<file path="config.mk">
export PLATFORM = ihp-sg13g2
export DESIGN_NAME = ca_line_engine_flat
export DESIGN_NICKNAME = d
export VERILOG_FILES = /design/src/rtl/ca_line_if.sv /design/src/rtl/ca_line_engine.sv /design/src/flat_wrapper.sv
export SDC_FILE = /design/constraint.sdc
export NUM_CORES = 1
export LEC_CHECK = 0
export BUFFER_PORTS_ARGS = -buffer_cell sg13g2_buf_2
export CAP_MARGIN = 20
export CORE_ASPECT_RATIO = 1.1
export CORE_MARGIN = 22
export CORE_UTILIZATION = 65
export DETAILED_ROUTE_END_ITERATION = 7
export HOLD_SLACK_MARGIN = 0.08
export PLACE_DENSITY = 0.93
export SYNTH_ARGS = -nofsm -noshare
export SYNTH_HDL_FRONTEND = slang
export SYNTH_SLANG_ARGS = --single-unit
</file>
<file path="constraint.sdc">
create_clock -name clk -period 4 [get_ports clk]
set_input_delay 0.2 -clock clk [delete_from_list [all_inputs] [get_ports clk]]
set_output_delay 0.2 -clock clk [all_outputs]
set_load 0.05 [all_outputs]
</file>
<file path="src/rtl/ca_line_if.sv">
// Bus interface for ca_line_engine: control handshake, generation status and the display read port.
`timescale 1ns/1ps
interface ca_line_if #(
    parameter int unsigned WIDTH = 64
) ();
    localparam int unsigned AW = $clog2(WIDTH);

    logic          ena;
    logic [7:0]    rule;
    logic          start;
    logic          init;
    logic          busy;
    logic          done;
    logic [15:0]   gen_count;
    logic [AW-1:0] rd_addr;
    logic          rd_pixel;

    modport master (
        output ena, rule, start, init, rd_addr,
        input  busy, done, gen_count, rd_pixel
    );

    modport slave (
        input  ena, rule, start, init, rd_addr,
        output busy, done, gen_count, rd_pixel
    );
endinterface

</file>
<file path="src/rtl/ca_line_engine.sv">
// Elementary 1-D cellular automaton engine: computes one cell per cycle into a back row, then swaps it to the front.
// Optional macro CA_RANDOM_SEED_EN adds a 16-bit LFSR whose contents become the seed row on init.
`timescale 1ns/1ps
module ca_line_engine #(
    parameter int unsigned WIDTH = 64,
    parameter bit          WRAP  = 1'b1
) (
    input  logic     clk,
    input  logic     rst_n,
    ca_line_if.slave bus
);
    localparam int unsigned   AW   = $clog2(WIDTH);
    localparam logic [AW-1:0] LAST = AW'(WIDTH - 1);
    localparam logic [WIDTH-1:0] SEED = WIDTH'(1) << (WIDTH / 2);

    typedef enum logic [1:0] {S_IDLE, S_COMPUTE, S_SWAP} state_t;

    state_t           r_state;
    state_t           w_state_nxt;
    logic [WIDTH-1:0] r_front;
    logic [WIDTH-1:0] r_back;
    logic [AW-1:0]    r_idx;
    logic [7:0]       r_rule;
    logic             r_busy;
    logic             r_done;
    logic [15:0]      r_gen;
    logic             r_pixel;

    logic             w_busy_nxt;
    logic             w_done_nxt;
    logic             w_latch;
    logic             w_write;
    logic             w_swap;
    logic             w_init;
    logic             w_left;
    logic             w_center;
    logic             w_right;
    logic             w_cell;
    logic [WIDTH-1:0] w_seed;

`ifdef CA_RANDOM_SEED_EN
    logic [15:0] r_lfsr;
    logic        w_fb;

    // Fibonacci LFSR x^16+x^14+x^13+x^11+1, shifting toward bit 0.
    assign w_fb = r_lfsr[0] ^ r_lfsr[2] ^ r_lfsr[3] ^ r_lfsr[5];

    always_ff @(posedge clk or negedge rst_n) begin
        if (!rst_n) begin
            r_lfsr <= 16'hACE1;
        end else if (bus.ena) begin
            r_lfsr <= {w_fb, r_lfsr[15:1]};
        end
    end

    // Row bit i takes lfsr bit (i mod 16).
    assign w_seed = WIDTH'({(WIDTH / 16 + 1){r_lfsr}});
`else
    assign w_seed = SEED;
`endif

    always_ff @(posedge clk or negedge rst_n) begin
        if (!rst_n) begin
            r_state <= S_IDLE;
        end else begin
            r_state <= w_state_nxt;
        end
    end

    // init overrides everything; otherwise the FSM advances only on enabled cycles.
    always_comb begin
        w_state_nxt = r_state;
        w_busy_nxt  = r_busy;
        w_done_nxt  = 1'b0;
        w_latch     = 1'b0;
        w_write     = 1'b0;
        w_swap      = 1'b0;
        w_init      = 1'b0;
        if (bus.init) begin
            w_init      = 1'b1;
            w_state_nxt = S_IDLE;
            w_busy_nxt  = 1'b0;
        end else if (bus.ena) begin
            case (r_state)
                S_IDLE: begin
                    if (bus.start) begin
                        w_latch     = 1'b1;
                        w_busy_nxt  = 1'b1;
                        w_state_nxt = S_COMPUTE;
                    end
                end
                S_COMPUTE: begin
                    w_write = 1'b1;
                    if (r_idx == LAST) begin
                        w_state_nxt = S_SWAP;
                    end
                end
                S_SWAP: begin
                    w_swap      = 1'b1;
                    w_done_nxt  = 1'b1;
                    w_busy_nxt  = 1'b0;
                    w_state_nxt = S_IDLE;
                end
                default: w_state_nxt = S_IDLE;
            endcase
        end
    end

    // Neighbourhood of the current cell; out-of-row neighbours wrap or read 0.
    always_comb begin
        w_center = r_front[r_idx];
        w_left   = (r_idx == '0)  ? (WRAP ? r_front[WIDTH-1] : 1'b0) : r_front[r_idx - AW'(1)];
        w_right  = (r_idx == LAST) ? (WRAP ? r_front[0] : 1'b0)      : r_front[r_idx + AW'(1)];
        w_cell   = r_rule[{w_left, w_center, w_right}];
    end

    always_ff @(posedge clk or negedge rst_n) begin
        if (!rst_n) begin
            r_front <= SEED;
            r_back  <= '0;
            r_idx   <= '0;
            r_rule  <= '0;
            r_busy  <= 1'b0;
            r_done  <= 1'b0;
            r_gen   <= '0;
        end else begin
            r_busy <= w_busy_nxt;
            r_done <= w_done_nxt;
            if (w_init) begin
                r_front <= w_seed;
                r_back  <= '0;
                r_gen   <= '0;
                r_idx   <= '0;
            end else begin
                if (w_latch) begin
                    r_rule <= bus.rule;
                    r_idx  <= '0;
                end
                if (w_write) begin
                    r_back[r_idx] <= w_cell;
                    r_idx         <= (r_idx == LAST) ? '0 : r_idx + AW'(1);
                end
                if (w_swap) begin
                    r_front <= r_back;
                    r_gen   <= r_gen + 16'd1;
                end
            end
        end
    end

    // Display read port, independent of ena and FSM state.
    always_ff @(posedge clk or negedge rst_n) begin
        if (!rst_n) begin
            r_pixel <= 1'b0;
        end else begin
            r_pixel <= (32'(bus.rd_addr) < WIDTH) ? r_front[bus.rd_addr] : 1'b0;
        end
    end

    assign bus.busy      = r_busy;
    assign bus.done      = r_done;
    assign bus.gen_count = r_gen;
    assign bus.rd_pixel  = r_pixel;
endmodule

</file>
<file path="src/flat_wrapper.sv">
// flat-port wrapper written by rule: the top's interface ports become plain ports
module ca_line_engine_flat 
#(
    parameter int unsigned WIDTH = 64,
    parameter bit          WRAP  = 1'b1
)
  (clk, rst_n, bus_ena, bus_rule, bus_start, bus_init, bus_rd_addr, bus_busy, bus_done, bus_gen_count, bus_rd_pixel);
  ca_line_if #(.WIDTH(WIDTH)) bus_i ();
  input  logic clk;
  input  logic rst_n;
  input wire logic [$bits(bus_i.ena)-1:0] bus_ena;
  input wire logic [$bits(bus_i.rule)-1:0] bus_rule;
  input wire logic [$bits(bus_i.start)-1:0] bus_start;
  input wire logic [$bits(bus_i.init)-1:0] bus_init;
  input wire logic [$bits(bus_i.rd_addr)-1:0] bus_rd_addr;
  output wire logic [$bits(bus_i.busy)-1:0] bus_busy;
  output wire logic [$bits(bus_i.done)-1:0] bus_done;
  output wire logic [$bits(bus_i.gen_count)-1:0] bus_gen_count;
  output wire logic [$bits(bus_i.rd_pixel)-1:0] bus_rd_pixel;
  assign bus_i.ena = bus_ena;
  assign bus_i.rule = bus_rule;
  assign bus_i.start = bus_start;
  assign bus_i.init = bus_init;
  assign bus_i.rd_addr = bus_rd_addr;
  assign bus_busy = bus_i.busy;
  assign bus_done = bus_i.done;
  assign bus_gen_count = bus_i.gen_count;
  assign bus_rd_pixel = bus_i.rd_pixel;
  ca_line_engine #(.WIDTH(WIDTH), .WRAP(WRAP)) u_core (.clk(clk), .rst_n(rst_n), .bus(bus_i));
endmodule
</file>
==> flow_metrics.env, run 1 <==
export IMPL_avgSynthCellArea_sq_um=15.83
export IMPL_clock_latency_ps=380
export IMPL_highest_layer="Metal5"
export IMPL_hold_viol=0
export IMPL_drtPass1Iterations=7
export IMPL_hp_class="primary input to register"
export IMPL_maxSlewViolCount=0
export IMPL_wl_per_cell_um=35.37
export IMPL_worst_slew_margin_rel=0.6350
export IMPL_antenna_diode_count=0
export IMPL_fin_crit_sh=0.7881
export IMPL_synth_cell_types=36
export IMPL_violations="max-fanout violations"
export IMPL_portBuffers=37
export IMPL_grt_pass1_wl_um=68890
export IMPL_drt_metal2_wl_um=19690
export IMPL_grt_max_degree=17
export IMPL_num_rows=46
export IMPL_grtUsageTotal=0.1352
export IMPL_max_slew_worst_pin_slew_ps=915.3
export IMPL_rsz0062_at_grt="false"
export IMPL_cts_htree_levels=5
export IMPL_cp_max_fo=8
export IMPL_seq_area_frac_synth=0.4409
export IMPL_core_sq_mm=0.02763
export IMPL_drv_fanout=1
export IMPL_drt_iter0_drc=1222
export IMPL_wl_metal4_um=7805
export IMPL_clk_pin_slew_ps=30
export IMPL_max_cap_viol_count=0
export IMPL_cts_made_buffers=49
export IMPL_nNetsFinal=1302
export IMPL_io_pins=38
export IMPL_dieWidth_um=203.2
export IMPL_die_h_um=219.1
export IMPL_skew_ps=9.004
export IMPL_cts_tree="done"
export IMPL_dr_total_vias=10210
export IMPL_hp_start="bus_init"
export IMPL_initial_core_util=0.6557
export IMPL_fmax_mhz=317.2
export IMPL_outcome="finished, violations left"
export IMPL_grt_ovfl_total=0
export IMPL_cts_buffer_depth=3
export IMPL_powerDensity_mw_per_mm2=210.1
export IMPL_arrival_ps=3390
export IMPL_yosysWarnings=1
export IMPL_cp_required_ps=4230
export IMPL_drive_above_1_share=0.07477
export IMPL_synthesis_instances=1144
export IMPL_post_route_min_period_ps=3153
export IMPL_fin_setup_tns_ps=0
export IMPL_critPathCaptureType="register"
export IMPL_num_tap_cells=0
export IMPL_setup_viol=0
export IMPL_synth_ff_type="dfrbpq_1"
export IMPL_viasPerCell=7.950
export IMPL_syn_nets=1163
export IMPL_critPathKind="register to register"
export IMPL_ant_nets=0
export IMPL_holdWs_ps=139.2
export IMPL_whs_endpoint="u_core.bus.gen_count[15]$_DFFE_PN0P_"
export IMPL_ff2ff_path_depth=14
export IMPL_critPathLaunch="u_core.r_idx[3]$_DFFE_PN0P_"
export IMPL_syn2layout_area_growth_pct=10.87
export IMPL_synth_area_sq_mm=0.01811
export IMPL_wl_metal3_um=17250
export IMPL_cts_root_buf="buf_8"
export IMPL_wl_um=45410
export IMPL_vdd_ir_drop_max_v=0.002644
export IMPL_crit_path_start_kind="register"
export IMPL_hpwl_um=31190
export IMPL_clock_sinks=163
export IMPL_ff2ff_setup_slack_ps=850
export IMPL_antenna_found_initial=0
export IMPL_dieArea_sq_mm=0.04451
export IMPL_grt_pass1_vias=9374
export IMPL_drc=0
export IMPL_worstHoldPathCells=3
export IMPL_reg2reg_from="u_core.r_idx[3]$_DFFE_PN0P_"
export IMPL_r2r_end="u_core.r_back[60]$_DFFE_PN0P_"
export IMPL_routabilityCongestion=0.6015
export IMPL_synth_ff_latch_count=163
export IMPL_cellLeakagePower_nw=618.5
==> metrics by stage <==
stage	util	worst slack [ps]	cells	instance area (sq um)	power (mW)
floorplan	-	2036	1144	18110	2.470
global placement	0.6642	1089	1219	18350	2.465
detailed placement	0.6642	1008	1219	18350	2.473
CTS	0.7269	926.1	1284	20080	4.206
global route	0.7269	706.0	1284	20080	4.302
finish	0.7269	847.4	1284	20080	4.219
==> kinds of logic (layout without fill, tap and decap cells) <==
group                     after synthesis  count (layout)  synth area share
buffers and inverters                 135             275           0.07143
muxes                                  64              64           0.09947
AOI/OAI and AO/OA                     274             274            0.1473
DFF                                   163             163            0.4409
and+or+nand+nor                       488             488            0.2249
xor gates and xnor gates               20              20           0.01603
==> synthesized netlist by cell type (14+ instances only) <==
master / n / area [sq um]
mux2_1: 31 / 562.5
nand2_1: 195 / 1415
a22oi_1: 25 / 271.2
a21oi_1: 49 / 444.5
and2_1: 16 / 145.2
a21o_1: 23 / 292.1
o21ai_1: 167 / 1515
dfrbpq_1: 163 / 7985
xnor2_1: 14 / 203.2
nand2b_1: 23 / 208.7
inv_1: 35 / 190.5
buf_1: 66 / 479.0
nand3_1: 127 / 1152
nor3_1: 18 / 163.3
buf_2: 19 / 172.4
mux4_1: 32 / 1219
nor2_1: 60 / 435.5
==> layout make-up <==
cell class,count,area (sq um)
Multi-Input combinational cell,846,8834
Clock inverter,3,16.33
Timing Repair Buffer,188,1551
Inverter,35,190.5
Sequential cell,163,7985
Clock buffer,49,1504
Fill cell,1113,7544
==> worst max path at each step <==
stage	endpoint	slack, ps	cells past startpoint
after floorplan	u_core.r_back[20]$_DFFE_PN0P_	2040	14
after CTS	u_core.r_back[34]$_DFFE_PN0P_	930	14
after global routing	u_core.r_back[34]$_DFFE_PN0P_	710	16
after detailed placement	u_core.r_back[34]$_DFFE_PN0P_	1010	14
after global placement	u_core.r_back[46]$_DFFE_PN0P_	1090	14
final	u_core.r_back[60]$_DFFE_PN0P_	850	14
==> per-layer routing <==
metal   global-route usage  vias up
Metal2              0.3437     4565
Metal4             0.03543       97
Metal5           0.0007004        -
Metal3              0.1842     1094
Metal1                   -     4452
==> cells in the final DEF, fill, tap and decap left out, drive strengths merged, types with 5 or more instances in the layout <==
cell,instances
nor2b,10
o21ai,167
mux2,32
nand2b,23
dfrbpq,163
xor2,6
nor3,22
or2,10
a221oi,10
dlygate4sd3,13
nor2,62
mux4,32
nand2,196
nor4,5
buf,224
inv,38
and2,16
a22oi,25
a21oi,49
a21o,23
xnor2,14
nand4,7
nand3,127
==> critical path, stage by stage (launching register included) <==
cell and delay, ps:
dfrbpq_1 300, buf_1 250, buf_1 220, buf_1 220
xnor2_1 300, or3_1 180, nand4_1 100, or4_1 210
nand4_1 130, mux4_1 260, mux2_2 240, buf_2 170
buf_1 180, buf_1 150, o21ai_1 120
==> registers in the layout, summed over array words and instances, names as in the netlist <==
signal	cells
u_core.bus.rd_pixel	1
u_core.bus.busy	1
u_core.bus.gen_count	16
u_core.bus.done	1
u_core.r_rule	8
u_core.r_back	64
u_core.r_front	64
u_core.r_state	2
u_core.r_idx	6
==> report_power, final <==
group          switching [mW]  total (mW)  internal [mW]
logic                   0.147       0.235         0.0874
registers             0.00545        2.24           2.23
clock network           0.557        1.75           1.19
total                   0.710        4.22           3.51
==> timing repair <==
action	4_1_cts	5_1_grt
setup buffers	0	0
hold endpoints to repair	14	0
resized for setup	0	0
hold buffers	13	0
Power figures use the tool's default switching activity.
==> run 2, diff against run 1 <==
--- a/config.mk
+++ b/config.mk
@@ -9,10 +9,10 @@
 export CAP_MARGIN = 20
 export CORE_ASPECT_RATIO = 1.1
 export CORE_MARGIN = 22
-export CORE_UTILIZATION = 65
+export CORE_UTILIZATION = 56
 export DETAILED_ROUTE_END_ITERATION = 7
 export HOLD_SLACK_MARGIN = 0.08
-export PLACE_DENSITY = 0.93
+export PLACE_DENSITY = 0.85
 export SYNTH_ARGS = -nofsm -noshare
 export SYNTH_HDL_FRONTEND = slang
 export SYNTH_SLANG_ARGS = --single-unit
==> constraint.sdc (replaced) <==
create_clock -name clk -period 2.63 [get_ports clk]
set_input_delay 0.1315 -clock clk [delete_from_list [all_inputs] [get_ports clk]]
set_output_delay 0.1315 -clock clk [all_outputs]
set_load 0.05 [all_outputs]
==> run 2 against run 1 <==
  * The flow still finishes with violations (max-fanout violations)
  * Largest cell class unchanged
  * Worst hold slack better by 5.9 ps
  * Clock skew increased by 9.0 ps
  * Cell count increased by 2.1%
  * Utilization is 8.4 points lower
  * Critical path depth down 1
  * Maximum frequency up 27%
  * Flip-flop and latch count is the same
  * Final area up 1.6%
  * Worst setup slack got worse by 700 ps
  * Largest power group unchanged
  * Clock power rose by 50%
  * Via count shrank 4.2%
  * First-iteration DRC count decreased by 22%
  * Highest routed layer unchanged
==> flow_metrics.env, run 2 (synthesized netlist as in run 1, its figures left out) <==
export IMPL_max_cap_viol_count=0
export IMPL_dp_cells=1240
export IMPL_initial_core_util=0.5707
export IMPL_num_rows=49
export IMPL_portBuffers=37
export IMPL_drt_iter0_drc=952
export IMPL_holdWs_ps=145.1
export IMPL_fin_crit_sh=0.9425
export IMPL_fmax_mhz=403.4
export IMPL_grt_ovfl_total=0
export IMPL_drtPass1Iterations=5
export IMPL_fin_setup_tns_ps=0
export IMPL_nNetsFinal=1329
export IMPL_share_seq_of_total_power=0.531
export IMPL_post_route_min_period_ps=2479
export IMPL_dieWidth_um=215.5
export IMPL_outcome="finished, violations left"
export IMPL_drc=0
export IMPL_layout_common_cells="nand2_1 (193), o21ai_1 (167), dfrbpq_1 (162), buf_1 (140), nand3_1 (127)"
export IMPL_critPathCaptureType="register"
export IMPL_arrival_ps=2700
export IMPL_syn2layout_area_growth_pct=12.68
export IMPL_pwr_share_comb=0.058
export IMPL_layout_cells_non_filler=1311
export IMPL_max_slew_worst_pin_slew_ps=709.7
export IMPL_cts_root_buf="buf_8"
export IMPL_vdd_ir_drop_max_v=0.005735
export IMPL_wl_um=43140
export IMPL_final_core_util=0.6431
export IMPL_num_tap_cells=0
export IMPL_dr_total_vias=9780
export IMPL_p_int_mw=5.350
export IMPL_sw_frac_of_total=0.1651
export IMPL_p_clk_frac=0.411
export IMPL_p_sw_mw=1.058
export IMPL_cts_htree_levels=5
export IMPL_cts_tree="done"
export IMPL_grt_max_degree=17
export IMPL_cts_made_buffers=49
export IMPL_clock_latency_ps=380
export IMPL_clock_sinks=163
export IMPL_ant_nets=0
export IMPL_die_h_um=232.6
export IMPL_setup_viol=0
export IMPL_hp_class="primary input to async pin"
export IMPL_worst_slew_margin_rel=0.7170
export IMPL_grtUsageTotal=0.1144
export IMPL_hpwl_um=30800
export IMPL_final_area_sq_mm=0.02041
export IMPL_drive_above_1_share=0.09230
export IMPL_crit_path_start_kind="register"
export IMPL_final_common_cell="nand2_1"
export IMPL_skew_ps=18.02
export IMPL_drv_fanout=1
export IMPL_rsz0062_at_grt="false"
export IMPL_cp_max_fo=8
export IMPL_hold_viol=0
export IMPL_cp_required_ps=2850
export IMPL_io_pins=38
export IMPL_clk_pin_slew_ps=30
export IMPL_wl_per_cell_um=32.91
export IMPL_reg2reg_from="u_core.r_idx[2]$_DFFE_PN0P_"
export IMPL_routabilityCongestion=0.6142
export IMPL_place_area_sq_mm=0.01855
export IMPL_powerDensity_mw_per_mm2=314.0
export IMPL_critPathLaunch="u_core.r_idx[2]$_DFFE_PN0P_"
export IMPL_antenna_diode_count=0
export IMPL_grt_pass1_wl_um=65420
export IMPL_viasPerCell=7.460
export IMPL_core_sq_mm=0.03174
export IMPL_cts_buffer_depth=3
export IMPL_cellLeakagePower_nw=852.4
export IMPL_dieArea_sq_mm=0.05012
export IMPL_antenna_found_initial=0
export IMPL_critPathKind="register to register"
export IMPL_violations="max-fanout violations"
export IMPL_grt_pass1_vias=9153
export IMPL_maxSlewViolCount=0
-- run 2: metrics by stage --
stage,power (mW),worst slack (ps)
after floorplan,3.756,665.9
after global placement,3.763,156.4
after detailed placement,3.771,76.79
after CTS,6.386,7.257
after global routing,6.553,8.503
final,6.409,151.1
-- run 2: final timing paths --
path | to | slack [ps] | cells after the start
worst min-delay path | u_core.r_front[9]$_DFFE_PN0P_ | 150 | 2
worst max-delay path | u_core.r_back[14]$_DFFE_PN0P_ | 150 | 13
max in group asynchronous | u_core.r_front[29]$_DFFE_PN0P_ | 1760 | 5
worst max register to register | u_core.r_back[14]$_DFFE_PN0P_ | 150 | 13
worst min register to register | u_core.r_front[6]$_DFFE_PN0P_ | 280 | 2
min in group clk | u_core.r_front[6]$_DFFE_PN0P_ | 280 | 2
-- run 2: timing repair --
action | in CTS | in global routing
hold endpoints to repair | 15 | 0
setup endpoints to repair | 0 | 55
setup buffers | 0 | 1
hold buffers | 18 | 0
gates resized for setup | 0 | 14
-- run 2: final cells by class --
type,count,area [sq um]
clock buffers,49,1504
flip-flops and latches,163,7987
repair buffers,215,1858
inverters,35,190.5
clock inverters,3,16.33
fillers,1446,11330
multi-input cells,846,8854
-- run 2: worst max-delay path, stage by stage, from the launching register on --
cell      delay (ps)
dfrbpq_1         280
buf_1            170
buf_1            190
and3_1           200
nand2_2          130
nand3_1          110
nor3_1            70
nor3_1           160
a21oi_1          110
a221oi_1         190
mux2_2           290
buf_4            130
buf_1            150
o21ai_1          140
-- run 2: metal layers --
| layer | GRT usage | part of all wire | wire length (um) |
|---|---|---|---|
| Metal5 | 0.0006357 | 0.0051 | 219 |
| Metal4 | 0.01832 | 0.13 | 5476 |
| Metal3 | 0.1629 | 0.40 | 17180 |
| Metal2 | 0.2906 | 0.47 | 20270 |
-- run 2: power by group through the flow --
stage	Combinational, mW	Sequential [mW]	Clock [mW]
floorplan	0.324	3.43	0
global placement	0.333	3.43	0
detailed placement	0.340	3.43	0
CTS	0.359	3.40	2.62
global route	0.398	3.40	2.75
finish	0.373	3.40	2.63
==> run 3, diff against run 2 <==
--- a/config.mk
+++ b/config.mk
@@ -13,6 +13,7 @@
 export DETAILED_ROUTE_END_ITERATION = 7
 export HOLD_SLACK_MARGIN = 0.08
 export PLACE_DENSITY = 0.85
+export RECOVER_POWER = 100
 export SYNTH_ARGS = -nofsm -noshare
 export SYNTH_HDL_FRONTEND = slang
 export SYNTH_SLANG_ARGS = --single-unit
==> run 3 against run 2 <==
  * The run still ends with max-fanout violations unresolved
  * Sequential share of layout area increased by 0.11 points
  * Via count rose by 0.97%
  * Worst hold slack gained 29 ps
==> flow_metrics.env, run 3 (synthesized netlist as in run 1, its figures left out) <==
export IMPL_layout_common_cells="nand2_1 (193), o21ai_1 (167), buf_1 (163), dfrbpq_1 (162), nand3_1 (127)"
export IMPL_cp_required_ps=2860
export IMPL_num_rows=49
export IMPL_setup_viol=0
export IMPL_maxSlewViolCount=0
export IMPL_cellLeakagePower_nw=851.8
export IMPL_fin_crit_sh=0.9376
export IMPL_vdd_ir_drop_max_v=0.005763
export IMPL_portBuffers=37
export IMPL_dr_total_vias=9875
export IMPL_power_total_mw=6.411
export IMPL_arrival_ps=2690
export IMPL_initial_core_util=0.5707
export IMPL_dieArea_sq_mm=0.05012
export IMPL_multi_input_area_sq_mm=0.008840
export IMPL_clk_pin_slew_ps=30
export IMPL_grt_ovfl_total=0
export IMPL_routabilityCongestion=0.6142
export IMPL_final_fill_count=1465
export IMPL_hpwl_um=30800
export IMPL_drv_fanout=1
export IMPL_wl_per_cell_um=32.95
export IMPL_drive_above_1_share=0.07323
export IMPL_antenna_found_initial=0
export IMPL_rsz0062_at_grt="false"
export IMPL_cts_buffer_depth=3
export IMPL_fmax_mhz=405.5
export IMPL_crit_path_start_kind="register"
export IMPL_clock_sinks=163
export IMPL_ant_nets=0
export IMPL_num_tap_cells=0
export IMPL_core_sq_mm=0.03174
export IMPL_die_h_um=232.6
export IMPL_antenna_diode_count=0
export IMPL_io_pins=38
export IMPL_drc=0
export IMPL_cts_htree_levels=5
export IMPL_max_cap_viol_count=0
export IMPL_hp_class="primary input to async pin"
export IMPL_fin_setup_tns_ps=0
export IMPL_hold_viol=0
export IMPL_nNetsFinal=1329
export IMPL_cts_tree="done"
export IMPL_final_core_util=0.6413
export IMPL_layout_cells_non_filler=1311
export IMPL_cts_root_buf="buf_8"
export IMPL_dieWidth_um=215.5
export IMPL_wl_um=43200
export IMPL_max_slew_worst_pin_slew_ps=680.4
export IMPL_outcome="finished, violations left"
export IMPL_skew_ps=17.81
export IMPL_violations="max-fanout violations"
export IMPL_final_common_cell="nand2_1"
export IMPL_clock_latency_ps=380
export IMPL_grtUsageTotal=0.1144
export IMPL_metal4_usage=0.01832
export IMPL_dp_cells=1240
export IMPL_syn2layout_area_growth_pct=12.37
export IMPL_critPathKind="register to register"
export IMPL_critPathCaptureType="register"
export IMPL_viasPerCell=7.532
export IMPL_cts_made_buffers=49
export IMPL_ff_latch_area_sq_mm=0.007987
export IMPL_busiest_layer="Metal2"
export IMPL_grt_max_degree=17
export IMPL_worst_slew_margin_rel=0.7287
export IMPL_setup_ws_ps=164.0
export IMPL_grt_use_metal3=0.1629
export IMPL_grt_pass1_vias=9153
export IMPL_post_route_min_period_ps=2466
export IMPL_use_metal2=0.2906
export IMPL_grt_pass1_wl_um=65420
export IMPL_drt_iter0_drc=944
export IMPL_pre_cts_ws_ps=76.79
export IMPL_ff2ff_path_depth=14
export IMPL_cp_max_fo=8
export IMPL_powerDensity_mw_per_mm2=315.0
export IMPL_drtPass1Iterations=4
## run 3: changes by cell type in the layout (fill, tap and decap cells not counted)
cell    previous run  this run
nor4_1             4         5
nor2_2             2         1
nor2_1            60        61
nor4_2             1         0
buf_1            140       163
buf_2             53        30
## run 3: worst paths after layout
path                                             endpoint  slack [ps]                           from
hold / removal              u_core.r_back[56]$_DFFE_PN0P_         170                          rst_n
setup / recovery            u_core.r_back[50]$_DFFE_PN0P_         160    u_core.r_idx[2]$_DFFE_PN0P_
hold reg to reg            u_core.r_front[13]$_DFFE_PN0P_         290  u_core.r_back[13]$_DFFE_PN0P_
max in group asynchronous  u_core.r_front[29]$_DFFE_PN0P_        1720                          rst_n
setup reg to reg            u_core.r_back[50]$_DFFE_PN0P_         160    u_core.r_idx[2]$_DFFE_PN0P_
min in group clk           u_core.r_front[13]$_DFFE_PN0P_         290  u_core.r_back[13]$_DFFE_PN0P_
## run 3: metal layers
layer	up-vias	part of all wire	routed length, um
Metal1	4498	-	-
Metal2	4587	0.47	20230
Metal3	726	0.40	17090
Metal4	64	0.13	5498
Metal5	-	0.0088	381
## run 3: final cells by class
cell class              count  area share
clock buffers              49     0.07390
clock inverters             3   0.0008023
inverters                  35    0.009360
multi-input cells         846      0.4343
flip-flops and latches    163      0.3924
repair buffers            215     0.08923
## run 3: per-stage QoR
step                      instance area (sq um)  hold WS, ps
final                                     20350        173.7
after global placement                    18550        271.2
after floorplan                           18110        227.1
after CTS                                 20360        134.6
after detailed placement                  18550        270.5
after global routing                      20350        180.1
## run 3: what timing repair did
action,4_1_cts,5_1_grt
setup buffers,0,1
endpoints found under the setup margin,0,55
hold endpoints to repair,15,0
hold buffers,18,0
resized for setup,0,14
## run 3: critical path, cell delays in order, from the launching register on
cell and delay [ps]:
dfrbpq_1 280, buf_1 170, buf_1 190, buf_1 210
nand2_1 90, a221oi_1 150, a21o_1 120, a21oi_1 70
nand4_1 50, buf_4 110, mux4_1 220, mux2_2 200
buf_4 130, buf_1 160, o21ai_1 130
## run 3: power by group
part	internal, mW	switching (mW)
Sequential	3.40	0.00838
Combinational	0.146	0.225
Clock	1.81	0.829
Total	5.35	1.06
